$ cat src/rtl/led_mode_seq.sv
// Switch-driven RGB LED mode sequencer; sw pin to LD5 is SYNC_STAGES+DEBOUNCE_CYC+1 cycles, SW0 to LD4 is +2.
// No backpressure: the LED outputs are free-running registered levels.
module led_mode_seq #(
  parameter int SYNC_STAGES    = 2,
  parameter int DEBOUNCE_CYC   = 1_250_000,
  parameter int BLINK_HALF_CYC = 62_500_000
) (
  input  logic       clk_125,
  input  logic       rst_n,
  input  logic [1:0] sw,
  output logic       ld4_r,
  output logic       ld4_g,
  output logic       ld4_b,
  output logic       ld5_r,
  output logic       ld5_g,
  output logic       ld5_b
);

  localparam int DW = (DEBOUNCE_CYC > 1) ? $clog2(DEBOUNCE_CYC) : 1;
  localparam int BW = $clog2(BLINK_HALF_CYC);
  localparam logic [DW-1:0] DEB_LAST   = DW'(DEBOUNCE_CYC - 1);
  localparam logic [BW-1:0] BLINK_LAST = BW'(BLINK_HALF_CYC - 1);

  typedef enum logic [2:0] {ST_OFF, ST_BLUE, ST_GREEN, ST_RED, ST_CYCLE} state_e;
  typedef enum logic [1:0] {COL_NONE, COL_BLUE, COL_GREEN, COL_RED} col_e;

  logic [1:0][SYNC_STAGES-1:0] sync_q, sync_d;
  logic [1:0][DW-1:0]          cnt_q, cnt_d;
  logic [1:0]                  db_q, db_d;
  logic [1:0]                  s;
  logic                        db0_q;
  logic                        step, tick, blank;
  logic [BW-1:0]               blink_cnt_q, blink_cnt_d;
  logic                        phase_q, phase_d;
  state_e                      state_q, state_d;
  col_e                        cyc_col_q, cyc_col_d, col;
  logic ld4_r_q, ld4_g_q, ld4_b_q, ld5_r_q, ld5_g_q, ld5_b_q;

  always_comb begin
    sync_d = sync_q;
    cnt_d  = cnt_q;
    db_d   = db_q;
    s      = '0;
    for (int i = 0; i < 2; i++) begin
      sync_d[i] = {sync_q[i][SYNC_STAGES-2:0], sw[i]};
      s[i]      = sync_q[i][SYNC_STAGES-1];
      if (s[i] != db_q[i]) begin
        if (cnt_q[i] == DEB_LAST) begin
          db_d[i]  = s[i];
          cnt_d[i] = '0;
        end else begin
          cnt_d[i] = cnt_q[i] + 1'b1;
        end
      end else begin
        cnt_d[i] = '0;
      end
    end
  end

  assign step        = db_q[0] & ~db0_q;
  assign tick        = (blink_cnt_q == BLINK_LAST);
  assign blink_cnt_d = tick ? '0 : blink_cnt_q + 1'b1;
  assign phase_d     = phase_q ^ tick;

  // A step takes priority over a tick; entering CYCLE always restarts on blue.
  always_comb begin
    state_d   = state_q;
    cyc_col_d = cyc_col_q;
    if (step) begin
      case (state_q)
        ST_OFF:   state_d = ST_BLUE;
        ST_BLUE:  state_d = ST_GREEN;
        ST_GREEN: state_d = ST_RED;
        ST_RED: begin
          state_d   = ST_CYCLE;
          cyc_col_d = COL_BLUE;
        end
        default:  state_d = ST_OFF;
      endcase
    end else if (state_q == ST_CYCLE && tick) begin
      case (cyc_col_q)
        COL_BLUE:  cyc_col_d = COL_GREEN;
        COL_GREEN: cyc_col_d = COL_RED;
        default:   cyc_col_d = COL_BLUE;
      endcase
    end
  end

  always_comb begin
    case (state_q)
      ST_BLUE:  col = COL_BLUE;
      ST_GREEN: col = COL_GREEN;
      ST_RED:   col = COL_RED;
      ST_CYCLE: col = cyc_col_q;
      default:  col = COL_NONE;
    endcase
  end

  assign blank = db_q[1] & ~phase_q;

  always_ff @(posedge clk_125 or negedge rst_n) begin
    if (!rst_n) begin
      sync_q      <= '0;
      cnt_q       <= '0;
      db_q        <= '0;
      db0_q       <= 1'b0;
      blink_cnt_q <= '0;
      phase_q     <= 1'b0;
      state_q     <= ST_OFF;
      cyc_col_q   <= COL_BLUE;
      ld4_r_q     <= 1'b0;
      ld4_g_q     <= 1'b0;
      ld4_b_q     <= 1'b0;
      ld5_r_q     <= 1'b0;
      ld5_g_q     <= 1'b0;
      ld5_b_q     <= 1'b0;
    end else begin
      sync_q      <= sync_d;
      cnt_q       <= cnt_d;
      db_q        <= db_d;
      db0_q       <= db_q[0];
      blink_cnt_q <= blink_cnt_d;
      phase_q     <= phase_d;
      state_q     <= state_d;
      cyc_col_q   <= cyc_col_d;
      ld4_r_q     <= (col == COL_RED)   & ~blank;
      ld4_g_q     <= (col == COL_GREEN) & ~blank;
      ld4_b_q     <= (col == COL_BLUE)  & ~blank;
      ld5_r_q     <= 1'b0;
      ld5_g_q     <= db_q[0];
      ld5_b_q     <= db_q[1];
    end
  end

  assign ld4_r = ld4_r_q;
  assign ld4_g = ld4_g_q;
  assign ld4_b = ld4_b_q;
  assign ld5_r = ld5_r_q;
  assign ld5_g = ld5_g_q;
  assign ld5_b = ld5_b_q;

endmodule
$ cat config.mk
export PLATFORM = asap7
export DESIGN_NAME = led_mode_seq
export DESIGN_NICKNAME = d
export VERILOG_FILES = /design/src/rtl/led_mode_seq.sv
export SDC_FILE = /design/constraint.sdc
export NUM_CORES = 1
export LEC_CHECK = 0
export BUFFER_PORTS_ARGS = -buffer_cell BUFx4_ASAP7_75t_R
export CAP_MARGIN = 15
export CORE_ASPECT_RATIO = 1.75
export CORE_MARGIN = 0.5
export CORE_UTILIZATION = 49
export CORNER = TC
export CTS_BUF_LIST = BUFx16f_ASAP7_75t_R
export DETAILED_ROUTE_END_ITERATION = 10
export PLACE_DENSITY = 0.79
export SLEW_MARGIN = 0
export SYNTH_ARGS = -nofsm -noshare
export SYNTH_HDL_FRONTEND = slang
export SYNTH_SLANG_ARGS = --single-unit
$ cat constraint.sdc
# times in ps, capacitances in fF
create_clock -name clk_125 -period 330 [get_ports clk_125]
set_input_delay 16.5 -clock clk_125 [delete_from_list [all_inputs] [get_ports clk_125]]
set_output_delay 16.5 -clock clk_125 [all_outputs]
set_load 1 [all_outputs]
=== After elaboration in Yosys (flattened, before gate mapping) ===
Cells that the tools add are included.

* Multiplexer cells: 11
* Reductions and logical operators: 6
* Magnitude comparators: 0
* Bitwise operators: 9
* Divide/modulo/power cells: 0
* Equal/unequal tests: 15
* Add/subtract/negate cells: 3
* Multiply operators: 0
* Shift operators: 0

{| class="wikitable"
|+ Operators with widths
! operator !! count
|-
| $mux 21 || 4
|-
| $add 21x1->21 const B || 2
|-
| $eq 21x21->1 const B || 2
|-
| $add 26x1->26 const B || 1
|-
| $eq 26x26->1 const B || 1
|-
| $mux 26 || 1
|-
| $pmux 3 s4 || 1
|-
| $pmux 2 s4 || 1
|-
| $eq 2x2->1 const B || 3
|-
| $eq 3x2->1 const B || 2
|-
| $mux 2 || 3
|-
| $reduce_and 2->1 || 3
|-
| $and 1x1->1 || 5
|-
| $eq 2x1->1 const B || 2
|-
| $pmux 2 s2 || 1
|-
| $eq 3x1->1 const B || 1
|-
| $eq 3x3->1 const B || 1
|-
| $logic_not 3->1 || 1
|-
| $not 1->1 || 3
|-
| $ne 1x1->1 || 2
|-
| $ne 2x1->1 const B || 1
|-
| $reduce_bool 2->1 || 1
|-
| $logic_and 1x1->1 || 1
|-
| $xor 1x1->1 || 1
|}

* Bits in latches: 0
* Flip-flop bits (word level): 85
* Word-level logic and storage cells: 59
* Memories kept: 0
* Memory bits (read-only): 0
* Input port bits: 4
* Bits in writable memories: 0

=== Longest topological paths before layout ===
Gate-level depths: netlist of run 1.

* Word-level depth: 4
* Gate-level depth with buffers: 7
* Mapped depth without buffers: 5

=== Worst setup path before layout of run 1 ===
No wires, ideal clock.

* Kind: reg2reg
* Start point: register cnt_q[0] (netlist bit)
* End point: register cnt_q[19] (netlist bit)
* Path slack: 4.9 ps
* Arrival: 304.3 ps
* Required time: 309.2 ps
* Period minus slack after synthesis: 325.1 ps
* Cell stages (with the launch flop): 7
* Cell sequence: DFFASRHQNx1 > OR5x1 > OR4x1 > BUFx2 > OR4x1 > NAND2x1 > AND3x1

{| class="wikitable"
|+ RTL lines
! item !! RTL line !! RTL
|-
| from (decl) || 28 || <nowiki>logic [1:0][DW-1:0] cnt_q, cnt_d;</nowiki>
|-
| from (signal assigned) || 119 || <nowiki>cnt_q <= cnt_d;</nowiki>
|}

==> summary.txt, run 1 <==
Place
  – # port buffers: 8
  – GPL Wtd Cong: 0.558
  – HPWL Detailed: 714 um

Detailed routing
  – DR DRC count: 0
  – Routed WL: 978 um
  – Drt first pass iters: 4
  – Vias per cell: 6.28
  – Antenna Nets Post-Route: 0
  – Drt first-iter violations: 90
  – Drt wl/cell: between 1.5 and 2 um
  – Vias post-DR: 3,888
  – DRT M2 WL: 314 um
  – M3 WL post-DR: 589 um
  – WL M4: ~50 um

Timing
  – Slew headroom: 46.6%
  – Max-slew violations: 0
  – Worst Max-Slew Pin Slew: 171 ps
  – Final setup skew: 4.53 ps
  – Final period utilization: a little over nine tenths
  – F_max: 3.16 GHz
  – Total negative slack: 0 ps
  – Endpoints failing hold: 13
  – RSZ-0062 raised after global routing: false
  – Setup-failing EPs final: 0
  – Hold_ws: -4.19 ps
  – Min cycle time layout: about 320 ps

Run status
  – Outcome: finished, violations left
  – Failing checks: hold timing

Worst setup path
  – Kind of critical path: register to register
  – Crit path max-delay family: simple AND/OR/NAND/NOR gates
  – Arr. time, crit path: 345 ps
  – Critical-path top delay cell: DFFASRHQNx1
  – Worst setup EP type: register
  – Setup slack, reg-to-reg: 13 ps
  – Critical Path RT: 359 ps
  – Buf/Inv on CP: 0
  – CP Cell Sequence: OR5x1, OR4x2, OR3x1, XOR2x2, AND2x2
  – CP startpoint kind: register
  – Slowest stage delay, CP: ~75 ps
  – Max FO, Critical Path: 12

Clocking
  – Number of buffers created by CTS: 9
  – CTS root buf: BUFx16f
  – Sink Count: 85
  – Clk Latency, worst-skew pair: 48 ps
  – CTS tree: built
  – Clock Tree Buf Depth: 2
  – H-Tree Depth: 3
  – Clock-pin slew of the registers on the worst-case setup and hold paths: approximately 13 ps

Die
  – Die width: approximately 9.4 um
  – Io pins: 10
  – Total core area: approximately 120 um2
  – Initial Utilization: between 40% and 50%
  – Die area: 147 um2
  – # rows: 54
  – Die H: 15.6 um

Global route
  – First-pass GRT wire length: 1690 um
  – Number of global-route vias before repair: between 3,000 and 4,000
  – GRT Overall Usage: ~8.8%
  – Largest net degree at the start of global routing: 72
  – Grt ovf: 0

Power
  – VDD IR max: between 0.003 and 0.004 V
  – Combinational Power Share: under 10%
  – P_leak: around 53 nW
  – Pint: 0.383 mW
  – P_sw: between 0.15 and 0.2 mW
  – Pwr/cell area: 7350 nW/um2
  – Total power: 0.536 mW
  – Clk network pwr share: 61.6%
  – Switching share of power: between 20% and 30%
  – Sequential power share: 33.6%

Layout
  – Synth-to-layout area growth: 21.5%
  – Post-layout nets: 510
  – Finished Core Util: 60.2%
  – Share of layout cells above drive strength 1: 22.3%
  – # fillers: 607
  – Diode count: 0

Synth
  – Most frequent cells after synthesis: DFFASRHQNx1 (85), AND3x1 (44), OR3x1 (37), NAND2x1 (36), INVx1 (33)
  – Top_reg_cell synth: DFFASRHQNx1
  – Syn Inst Count: about 380
  – Seq cells post-synth: 85
  – Asr flop ratio synth: 100%
  – Synth area leader: DFFASRHQNx1
  – Synthesized area: 60.1 um2
  – Seq/Total Area, Yosys: 53.6%
  – Count leader, synth: DFFASRHQNx1
  – YS warnings: 1
  – Cell variety after synth: 27
  – Yosys top cell area share: 53.6%
  – Area contributors post-synth: DFFASRHQNx1 (54%), AND3x1 (6.4%), OR3x1 (5.4%)
  – Syn_area_per_cell: 0.157 um2

Min path
  – Worst Hold Class: primary input to asynchronous set/reset pin

Flow run
  – Max-cap violations: 0
through the flow:
step | hold slack, ps | cell area, um2 | cells | setup slack (ps)
detailed placement | 29.1 | 69.2 | 599 | 7.01
finish | -4.19 | 73.0 | 619 | 13.2
floorplan | -10.2 | 63.8 | 466 | 4.90
global placement | 29.0 | 69.2 | 599 | 11.5
CTS | 1.56 | 73.0 | 619 | 2.25
global route | 0.0968 | 73.0 | 619 | 7.00
what timing repair did:
| action | CTS | global route |
|---|---|---|
| setup endpoints to repair | 0 | 1 |
| setup buffers | 0 | 0 |
| endpoints found under the hold margin | 2 | 0 |
| gates resized for setup | 0 | 1 |
| hold buffers | 4 | 0 |
power by group through the flow:
stage	combinational (mW)	sequential [mW]	clock, mW
3_5_place_dp	0.0250	0.183	0
3_3_place_gp	0.0246	0.183	0
4_1_cts	0.0259	0.180	0.333
6_report	0.0260	0.180	0.330
2_1_floorplan	0.0148	0.184	0
5_1_grt	0.0282	0.180	0.343
metal layers:
metal / GRT usage (%) / vias to the layer above / part of all wire, %
M1: - / 1484 / -
M2: 17.2 / 2230 / 32
M3: 21.1 / 153 / 60
M4: 1.46 / 21 / 5.1
M5: 2.71 / 0 / 2.4
M6: 0 / 0 / 0
M7: 0 / - / 0
sequential cells by signal, summed over array words and instances, names as in the netlist, 2 cells and up:
register and flops:
sync_d 2, cnt_q 42, db_q 2, blink_cnt_q 26
s 2, state_q 3, cyc_col_q 2
cell type report:
| type | instances | area [um2] | area share [%] |
|---|---|---|---|
| sequential | 85 | 32.2 | 44.1 |
| timing repair buffer | 37 | 3.30 | 4.51 |
| multi-input combinational | 254 | 25.6 | 35.1 |
| clock buffer | 9 | 2.89 | 3.95 |
| inverter | 33 | 1.44 | 1.98 |
| tie | 86 | 3.76 | 5.15 |
| clock inverter | 7 | 0.612 | 0.839 |
| tap | 108 | 3.15 | 4.31 |
cell families after synthesis:
kind of cell    Yosys count  synth area share (%)
buf+inv                  41                  3.61
other cells               2                 0.146
flops                    85                  53.6
xor+xnor                 21                  5.60
simple gates            195                  29.8
compound gates           38                  7.21
placed cells by master, fill, tap and decap left out, types with 2 or more instances in the layout:
master,count
BUFx4,8
DFFASRHQNx1,85
OR3x1,37
BUFx3,25
INVx3,2
INVx1,33
AND2x2,17
XOR2x2,14
NAND2x1,36
TIEHIx1,85
OR2x2,15
OA211x2,5
XNOR2x2,7
OAI21x1,21
AO21x1,4
INVx4,2
NOR2x1,5
OR4x1,27
OA21x2,2
BUFx2,4
AND3x1,44
AOI21x1,4
BUFx16f,9
INVx6,2
OR5x1,9
final timing paths:
path	startpoint	to	cells past startpoint
setup / recovery	cnt_q[1]	cnt_q[20]	5
hold / removal	rst_n	state_q[0]	1
setup reg to reg	cnt_q[1]	cnt_q[20]	5
hold reg to reg	sync_d[1]	s[0]	1
max in group asynchronous	rst_n	cnt_q[7]	2
min in group clk_125	sw[1]	sync_d[3]	3
Power figures use the tool's default switching activity.
==> run 2, diff against run 1 <==
Settings changed: RECOVER_POWER set to 50.
==> summary.txt, run 2 (synthesized netlist as in run 1, its figures left out) <==
Run status
  – Outcome: finished, final reports clean (was finished, violations left)

Global route
  – GRT Overall Usage: 8.85% (unchanged)
  – Largest net degree at the start of global routing: 72 (unchanged)
  – First-pass GRT wire length: 1690 um (unchanged)
  – Grt ovf: 0 (unchanged)
  – Number of global-route vias before repair: 3,845 (unchanged)

Timing
  – Min cycle time layout: 318 ps (was 317 ps)
  – Worst Max-Slew Pin Slew: 308 ps (was 171 ps)
  – Final Worst Setup Slack: 12.4 ps (was 13.2 ps)
  – Hold_ws: 12.7 ps (was -4.19 ps)
  – Endpoints failing hold: 0 (was 13)
  – Final period utilization: 96.2% (was 96.0%)
  – Max-slew violations: 0 (unchanged)
  – F_max: 3.15 GHz (was 3.16 GHz)
  – Slew headroom: 3.76% (was 46.6%)
  – Total negative slack: 0 ps (unchanged)
  – RSZ-0062 raised after global routing: false (unchanged)
  – Setup-failing EPs final: 0 (unchanged)
  – Final setup skew: 4.44 ps (was 4.53 ps)

Worst setup path
  – RR Startpoint: cnt_q[1] (unchanged)
  – Slowest stage delay, CP: 75 ps (about the same)
  – R2R Path End: cnt_q[20] (unchanged)
  – Critical-path top delay cell: DFFASRHQNx1 (unchanged)
  – Kind of critical path: register to register (unchanged)
  – Max FO, Critical Path: 12 (unchanged)
  – Worst setup EP type: register (unchanged)
  – Arr. time, crit path: 346 ps (was 345 ps)
  – Setup slack, reg-to-reg: 12 ps (was 13 ps)
  – FF-to-FF path depth: 5 (unchanged)
  – CP Cell Sequence: OR5x1, OR4x2, OR3x1, XOR2x2, AND2x2 (unchanged)
  – Critical Path RT: 359 ps (about the same)
  – CP startpoint kind: register (unchanged)

Layout
  – Share of layout cells above drive strength 1: 22.3% (unchanged)
  – Diode count: 0 (unchanged)
  – Most frequent cells in the layout: DFFASRHQNx1 (85), TIEHIx1 (85), AND3x1 (44), OR3x1 (37), NAND2x1 (36) (unchanged)
  – # fillers: 609 (was 607)
  – Finished Core Util: 60.2% (about the same)
  – Synth-to-layout area growth: 21.4% (was 21.5%)
  – Final instance area: 72.9 um2 (was 73.0 um2)
  – Post-layout nets: 510 (unchanged)
  – Largest registers: cnt_q (42), blink_cnt_q (26), state_q (3) (unchanged)
  – Largest Register: cnt_q (unchanged)
  – Max reg flops: 42 (unchanged)

Detailed routing
  – Vias post-DR: 3,872 (was 3,888)
  – WL M4: 48 um (was 50 um)
  – DR DRC count: 0 (unchanged)
  – Antenna Nets Post-Route: 0 (unchanged)
  – Drt first pass iters: 4 (unchanged)
  – Routed WL: 978 um (unchanged)
  – Drt first-iter violations: 92 (was 90)
  – Vias per cell: 6.26 (was 6.28)
  – DRT M2 WL: 315 um (was 314 um)
  – Drt wl/cell: 1.58 um (unchanged)
  – M3 WL post-DR: 590 um (was 589 um)

Die
  – Die width: 9.37 um (unchanged)
  – Die H: 15.6 um (unchanged)
  – Total core area: 121 um2 (unchanged)
  – Io pins: 10 (unchanged)
  – # rows: 54 (unchanged)
  – Initial Utilization: 49.6% (unchanged)
  – Die area: 147 um2 (unchanged)

Power
  – Pwr/cell area: 7350 nW/um2 (about the same)
  – VDD IR max: 0.00356 V (about the same)
  – P_leak: 53.3 nW (was 53.4 nW)

Place
  – Placed cell area: 69.2 um2 (unchanged)
  – # port buffers: 8 (unchanged)
  – GPL Wtd Cong: 0.558 (unchanged)
  – HPWL Detailed: 714 um (unchanged)
  – DP Worst Slack: 7.01 ps (unchanged)

Clocking
  – Clock Tree Buf Depth: 2 (unchanged)
  – Sink Count: 85 (unchanged)
  – Number of buffers created by CTS: 9 (unchanged)
  – CTS tree: built (unchanged)
  – Clock-pin slew of the registers on the worst-case setup and hold paths: 12 ps (was 13 ps)
  – Clk Latency, worst-skew pair: 48 ps (about the same)
  – H-Tree Depth: 3 (unchanged)
  – CTS root buf: BUFx16f (unchanged)

Flow run
  – Max-cap violations: 0 (unchanged)

Min path
  – Worst Hold Depth: 3
  – Worst Hold Class: primary input to register (was primary input to asynchronous set/reset pin)
  – Worst hold start: sw[1]
  – WHS Endpoint: sync_d[3]
-- run 2: cell count changes in the layout (fill, tap and decap cells not counted) --
cell	previous run	this run
BUFx3	25	23
BUFx4	8	7
BUFx2	4	7
-- run 2: stage by stage --
step | cells | power (mW)
2_1_floorplan | 466 | 0.199
3_3_place_gp | 599 | 0.208
3_5_place_dp | 599 | 0.208
4_1_cts | 619 | 0.539
5_1_grt | 619 | 0.551
6_report | 619 | 0.536
-- run 2: how the worst max path moves through the flow --
stage	startpoint	to	slack, ps	cells past startpoint
4_1_cts	cnt_q[1]	cnt_q[20]	2	5
5_1_grt	cnt_q[1]	cnt_q[20]	7	5
6_report	cnt_q[1]	cnt_q[20]	12	5
3_3_place_gp	cnt_q[1]	cnt_q[20]	12	5
2_1_floorplan	cnt_q[0]	cnt_q[19]	5	6
3_5_place_dp	cnt_q[1]	cnt_q[20]	7	5
-- run 2: where the power goes --
| part | total, mW | switching (mW) | leakage (nW) | internal (mW) |
|---|---|---|---|---|
| clock network | 0.330 | 0.133 | 5.32 | 0.197 |
| logic | 0.0258 | 0.0187 | 35.6 | 0.00703 |
| registers | 0.180 | 0.00212 | 12.4 | 0.178 |
| total | 0.536 | 0.154 | 53.3 | 0.382 |
-- run 2: worst max-delay path, delay by kind of cell, from the launching register on --
family	cells	cell delay, ps
simple gates	4	186
xor+xnor	1	36
flops	1	75
-- run 2: layer usage --
metal	vias to the layer above	global-route usage [%]	share of wire, %
M1	1484	-	-
M2	2222	17.2	32
M3	145	21.1	60
M4	21	1.46	4.9
M5	0	2.71	2.5
M6	0	0	0
M7	-	0	0
-- run 2: area by class of cell --
type,instances,area [um2],share of cell area (%)
multi-input cells,254,25.6,35.1
flip-flops and latches,85,32.2,44.2
inverters,33,1.44,1.98
repair buffers,37,3.24,4.44
clock inverters,7,0.612,0.839
tie cells,86,3.76,5.16
well taps,108,3.15,4.32
clock buffers,9,2.89,3.96
-- run 2: repair_timing --
action | 4_1_cts | 5_1_grt
endpoints found under the hold margin | 2 | 0
gates resized for setup | 0 | 1
setup endpoints to repair | 0 | 1
hold buffers | 4 | 0
setup buffers | 0 | 0
==> run 3, diff against run 2 <==
Settings changed: PLACE_DENSITY 0.79 to unset, PLACE_DENSITY_LB_ADDON set to 0.08.
==> summary.txt, run 3 (synthesized netlist as in run 1, its figures left out) <==
Timing
  – Slew headroom: -5.72% (was 3.76%)
  – Final period utilization: 95.0% (was 96.2%)
  – Final setup skew: 4.61 ps (was 4.44 ps)
  – Min cycle time layout: 314 ps (was 318 ps)
  – Hold_ws: 13.1 ps (was 12.7 ps)
  – F_max: 3.19 GHz (was 3.15 GHz)
  – Max-slew violations: 75 (was 0)
  – Setup-failing EPs final: 0 (unchanged)
  – RSZ-0062 raised after global routing: false (unchanged)
  – Worst Max-Slew Pin Slew: 338 ps (was 308 ps)
  – Endpoints failing hold: 0 (unchanged)
  – Total negative slack: 0 ps (unchanged)

Layout
  – Synth-to-layout area growth: 21.2% (was 21.4%)
  – Share of layout cells above drive strength 1: 21.9% (was 22.3%)
  – Largest registers: cnt_q (42), blink_cnt_q (26), state_q (3) (unchanged)
  – # fillers: 647 (was 609)
  – Diode count: 0 (unchanged)
  – Post-layout nets: 510 (unchanged)
  – Largest Register: cnt_q (unchanged)
  – Most frequent cells in the layout: DFFASRHQNx1 (85), TIEHIx1 (85), AND3x1 (44), OR3x1 (37), NAND2x1 (36) (unchanged)
  – Max reg flops: 42 (unchanged)

Global route
  – GRT Overall Usage: 9.12% (was 8.85%)
  – Grt ovf: 0 (unchanged)
  – Largest net degree at the start of global routing: 75 (was 72)
  – First-pass GRT wire length: 1720 um (was 1690 um)
  – Number of global-route vias before repair: 3,826 (was 3,845)

Clocking
  – CTS resizes: 0 (unchanged)
  – Clk Latency, worst-skew pair: 49 ps (was 48 ps)
  – H-Tree Depth: 3 (unchanged)
  – CTS root buf: BUFx16f (unchanged)
  – CTS tree: built (unchanged)
  – Clock-pin slew of the registers on the worst-case setup and hold paths: 13 ps (was 12 ps)
  – Postcts setup bufs: 0 (unchanged)
  – Number of buffers created by CTS: 9 (unchanged)
  – Sink Count: 85 (unchanged)
  – Clock Tree Buf Depth: 2 (unchanged)

Min path
  – Worst hold start: sw[0] (was sw[1])
  – Worst Hold Depth: 3 (unchanged)
  – WHS Endpoint: sync_d[1] (was sync_d[3])
  – Worst Hold Class: primary input to register (unchanged)

Run status
  – Failing checks: slew limit
  – Outcome: finished, violations left (was finished, final reports clean)

Power
  – P_leak: 53.0 nW (was 53.3 nW)
  – Pwr/cell area: 7260 nW/um2 (was 7350 nW/um2)
  – VDD IR max: 0.00382 V (was 0.00356 V)

Detailed routing
  – Vias post-DR: 3,908 (was 3,872)
  – Routed WL: 1020 um (was 978 um)
  – Vias per cell: 6.31 (was 6.26)
  – Drt first-iter violations: 71 (was 92)
  – Drt wl/cell: 1.65 um (was 1.58 um)
  – Drt first pass iters: 4 (unchanged)
  – DR DRC count: 0 (unchanged)
  – Antenna Nets Post-Route: 0 (unchanged)

Place
  – HPWL Detailed: 749 um (was 714 um)
  – GPL Wtd Cong: 0.580 (was 0.558)
  – # port buffers: 8 (unchanged)

Worst setup path
  – RR Startpoint: cnt_q[4] (was cnt_q[1])
  – Slowest stage delay, CP: 71 ps (was 75 ps)
  – R2R Path End: cnt_q[16] (was cnt_q[20])
  – Kind of critical path: register to register (unchanged)
  – Critical-path top delay cell: DFFASRHQNx1 (unchanged)
  – Critical Path RT: 358 ps (was 359 ps)
  – CP Cell Sequence: OR5x1, OR4x1, OR4x1, OAI21x1, OA211x2 (was OR5x1, OR4x2, OR3x1, XOR2x2, AND2x2)
  – Arr. time, crit path: 342 ps (was 346 ps)
  – Max FO, Critical Path: 11 (was 12)
  – Crit path top cell by count: OR4x1
  – Worst setup EP type: register (unchanged)
  – CP startpoint kind: register (unchanged)
  – FF-to-FF path depth: 5 (unchanged)
  – Setup slack, reg-to-reg: 16 ps (was 12 ps)

Die
  – Die area: 147 um2 (unchanged)
  – Initial Utilization: 49.6% (unchanged)
  – # rows: 54 (unchanged)
  – Io pins: 10 (unchanged)
  – Total core area: 121 um2 (unchanged)
  – Die H: 15.6 um (unchanged)
  – Die width: 9.37 um (unchanged)

Flow run
  – Max-cap violations: 0 (unchanged)
[run 3: repair_timing]
action	CTS	global route
hold buffers	4	0
endpoints found under the setup margin	0	0
hold endpoints to repair	2	0
[run 3: worst max-delay path, delay by kind of cell, from the launching register on]
family             cells  cell delay, ps
DFF                    1              71
and+or+nand+nor        3             176
AOI/OAI and AO/OA      2              44
[run 3: how the worst max path moves through the flow]
stage	startpoint	to	cells past startpoint
floorplan	cnt_q[0]	cnt_q[19]	6
global placement	blink_cnt_q[3]	blink_cnt_q[16]	6
detailed placement	cnt_q[4]	cnt_q[16]	5
CTS	cnt_q[4]	cnt_q[16]	5
global route	cnt_q[4]	cnt_q[16]	5
finish	cnt_q[4]	cnt_q[16]	5
[run 3: cell type report]
cell class,count,area (um2),area share (%)
Sequential cell,85,32.2,44.2
Multi-Input combinational cell,254,25.6,35.2
Tie cell,86,3.76,5.16
Timing Repair Buffer,37,3.25,4.46
Tap cell,108,3.15,4.32
Clock buffer,9,2.89,3.96
Inverter,33,1.44,1.98
Clock inverter,7,0.510,0.701
[run 3: power breakdown]
group | switching [mW] | total [mW] | leakage (nW) | internal, mW
combinational | 0.0191 | 0.0266 | 35.5 | 0.00750
clock | 0.128 | 0.323 | 5.14 | 0.195
sequential | 0.00174 | 0.180 | 12.4 | 0.178
total | 0.149 | 0.529 | 53.0 | 0.380
[run 3: stage by stage]
| step | area (um2) | worst slack [ps] | power [mW] | utilization (%) | cells |
|---|---|---|---|---|---|
| floorplan | 63.8 | 4.90 | 0.199 | - | 466 |
| global placement | 69.2 | 24.3 | 0.209 | 57.1 | 599 |
| detailed placement | 69.2 | 20.5 | 0.209 | 57.1 | 599 |
| CTS | 72.9 | 18.1 | 0.533 | 60.1 | 619 |
| global route | 72.8 | 7.83 | 0.546 | 60.1 | 619 |
| finish | 72.8 | 16.4 | 0.529 | 60.1 | 619 |
[run 3: routing by layer]
metal  wire length, um  vias up  GRT usage (%)
M1                   -     1484              -
M2                 345     2273           18.3
M3                 606      131           21.1
M4                  43       20           1.85
M5                  24        0           2.85
M6                   0        0              0
M7                   0        -              0
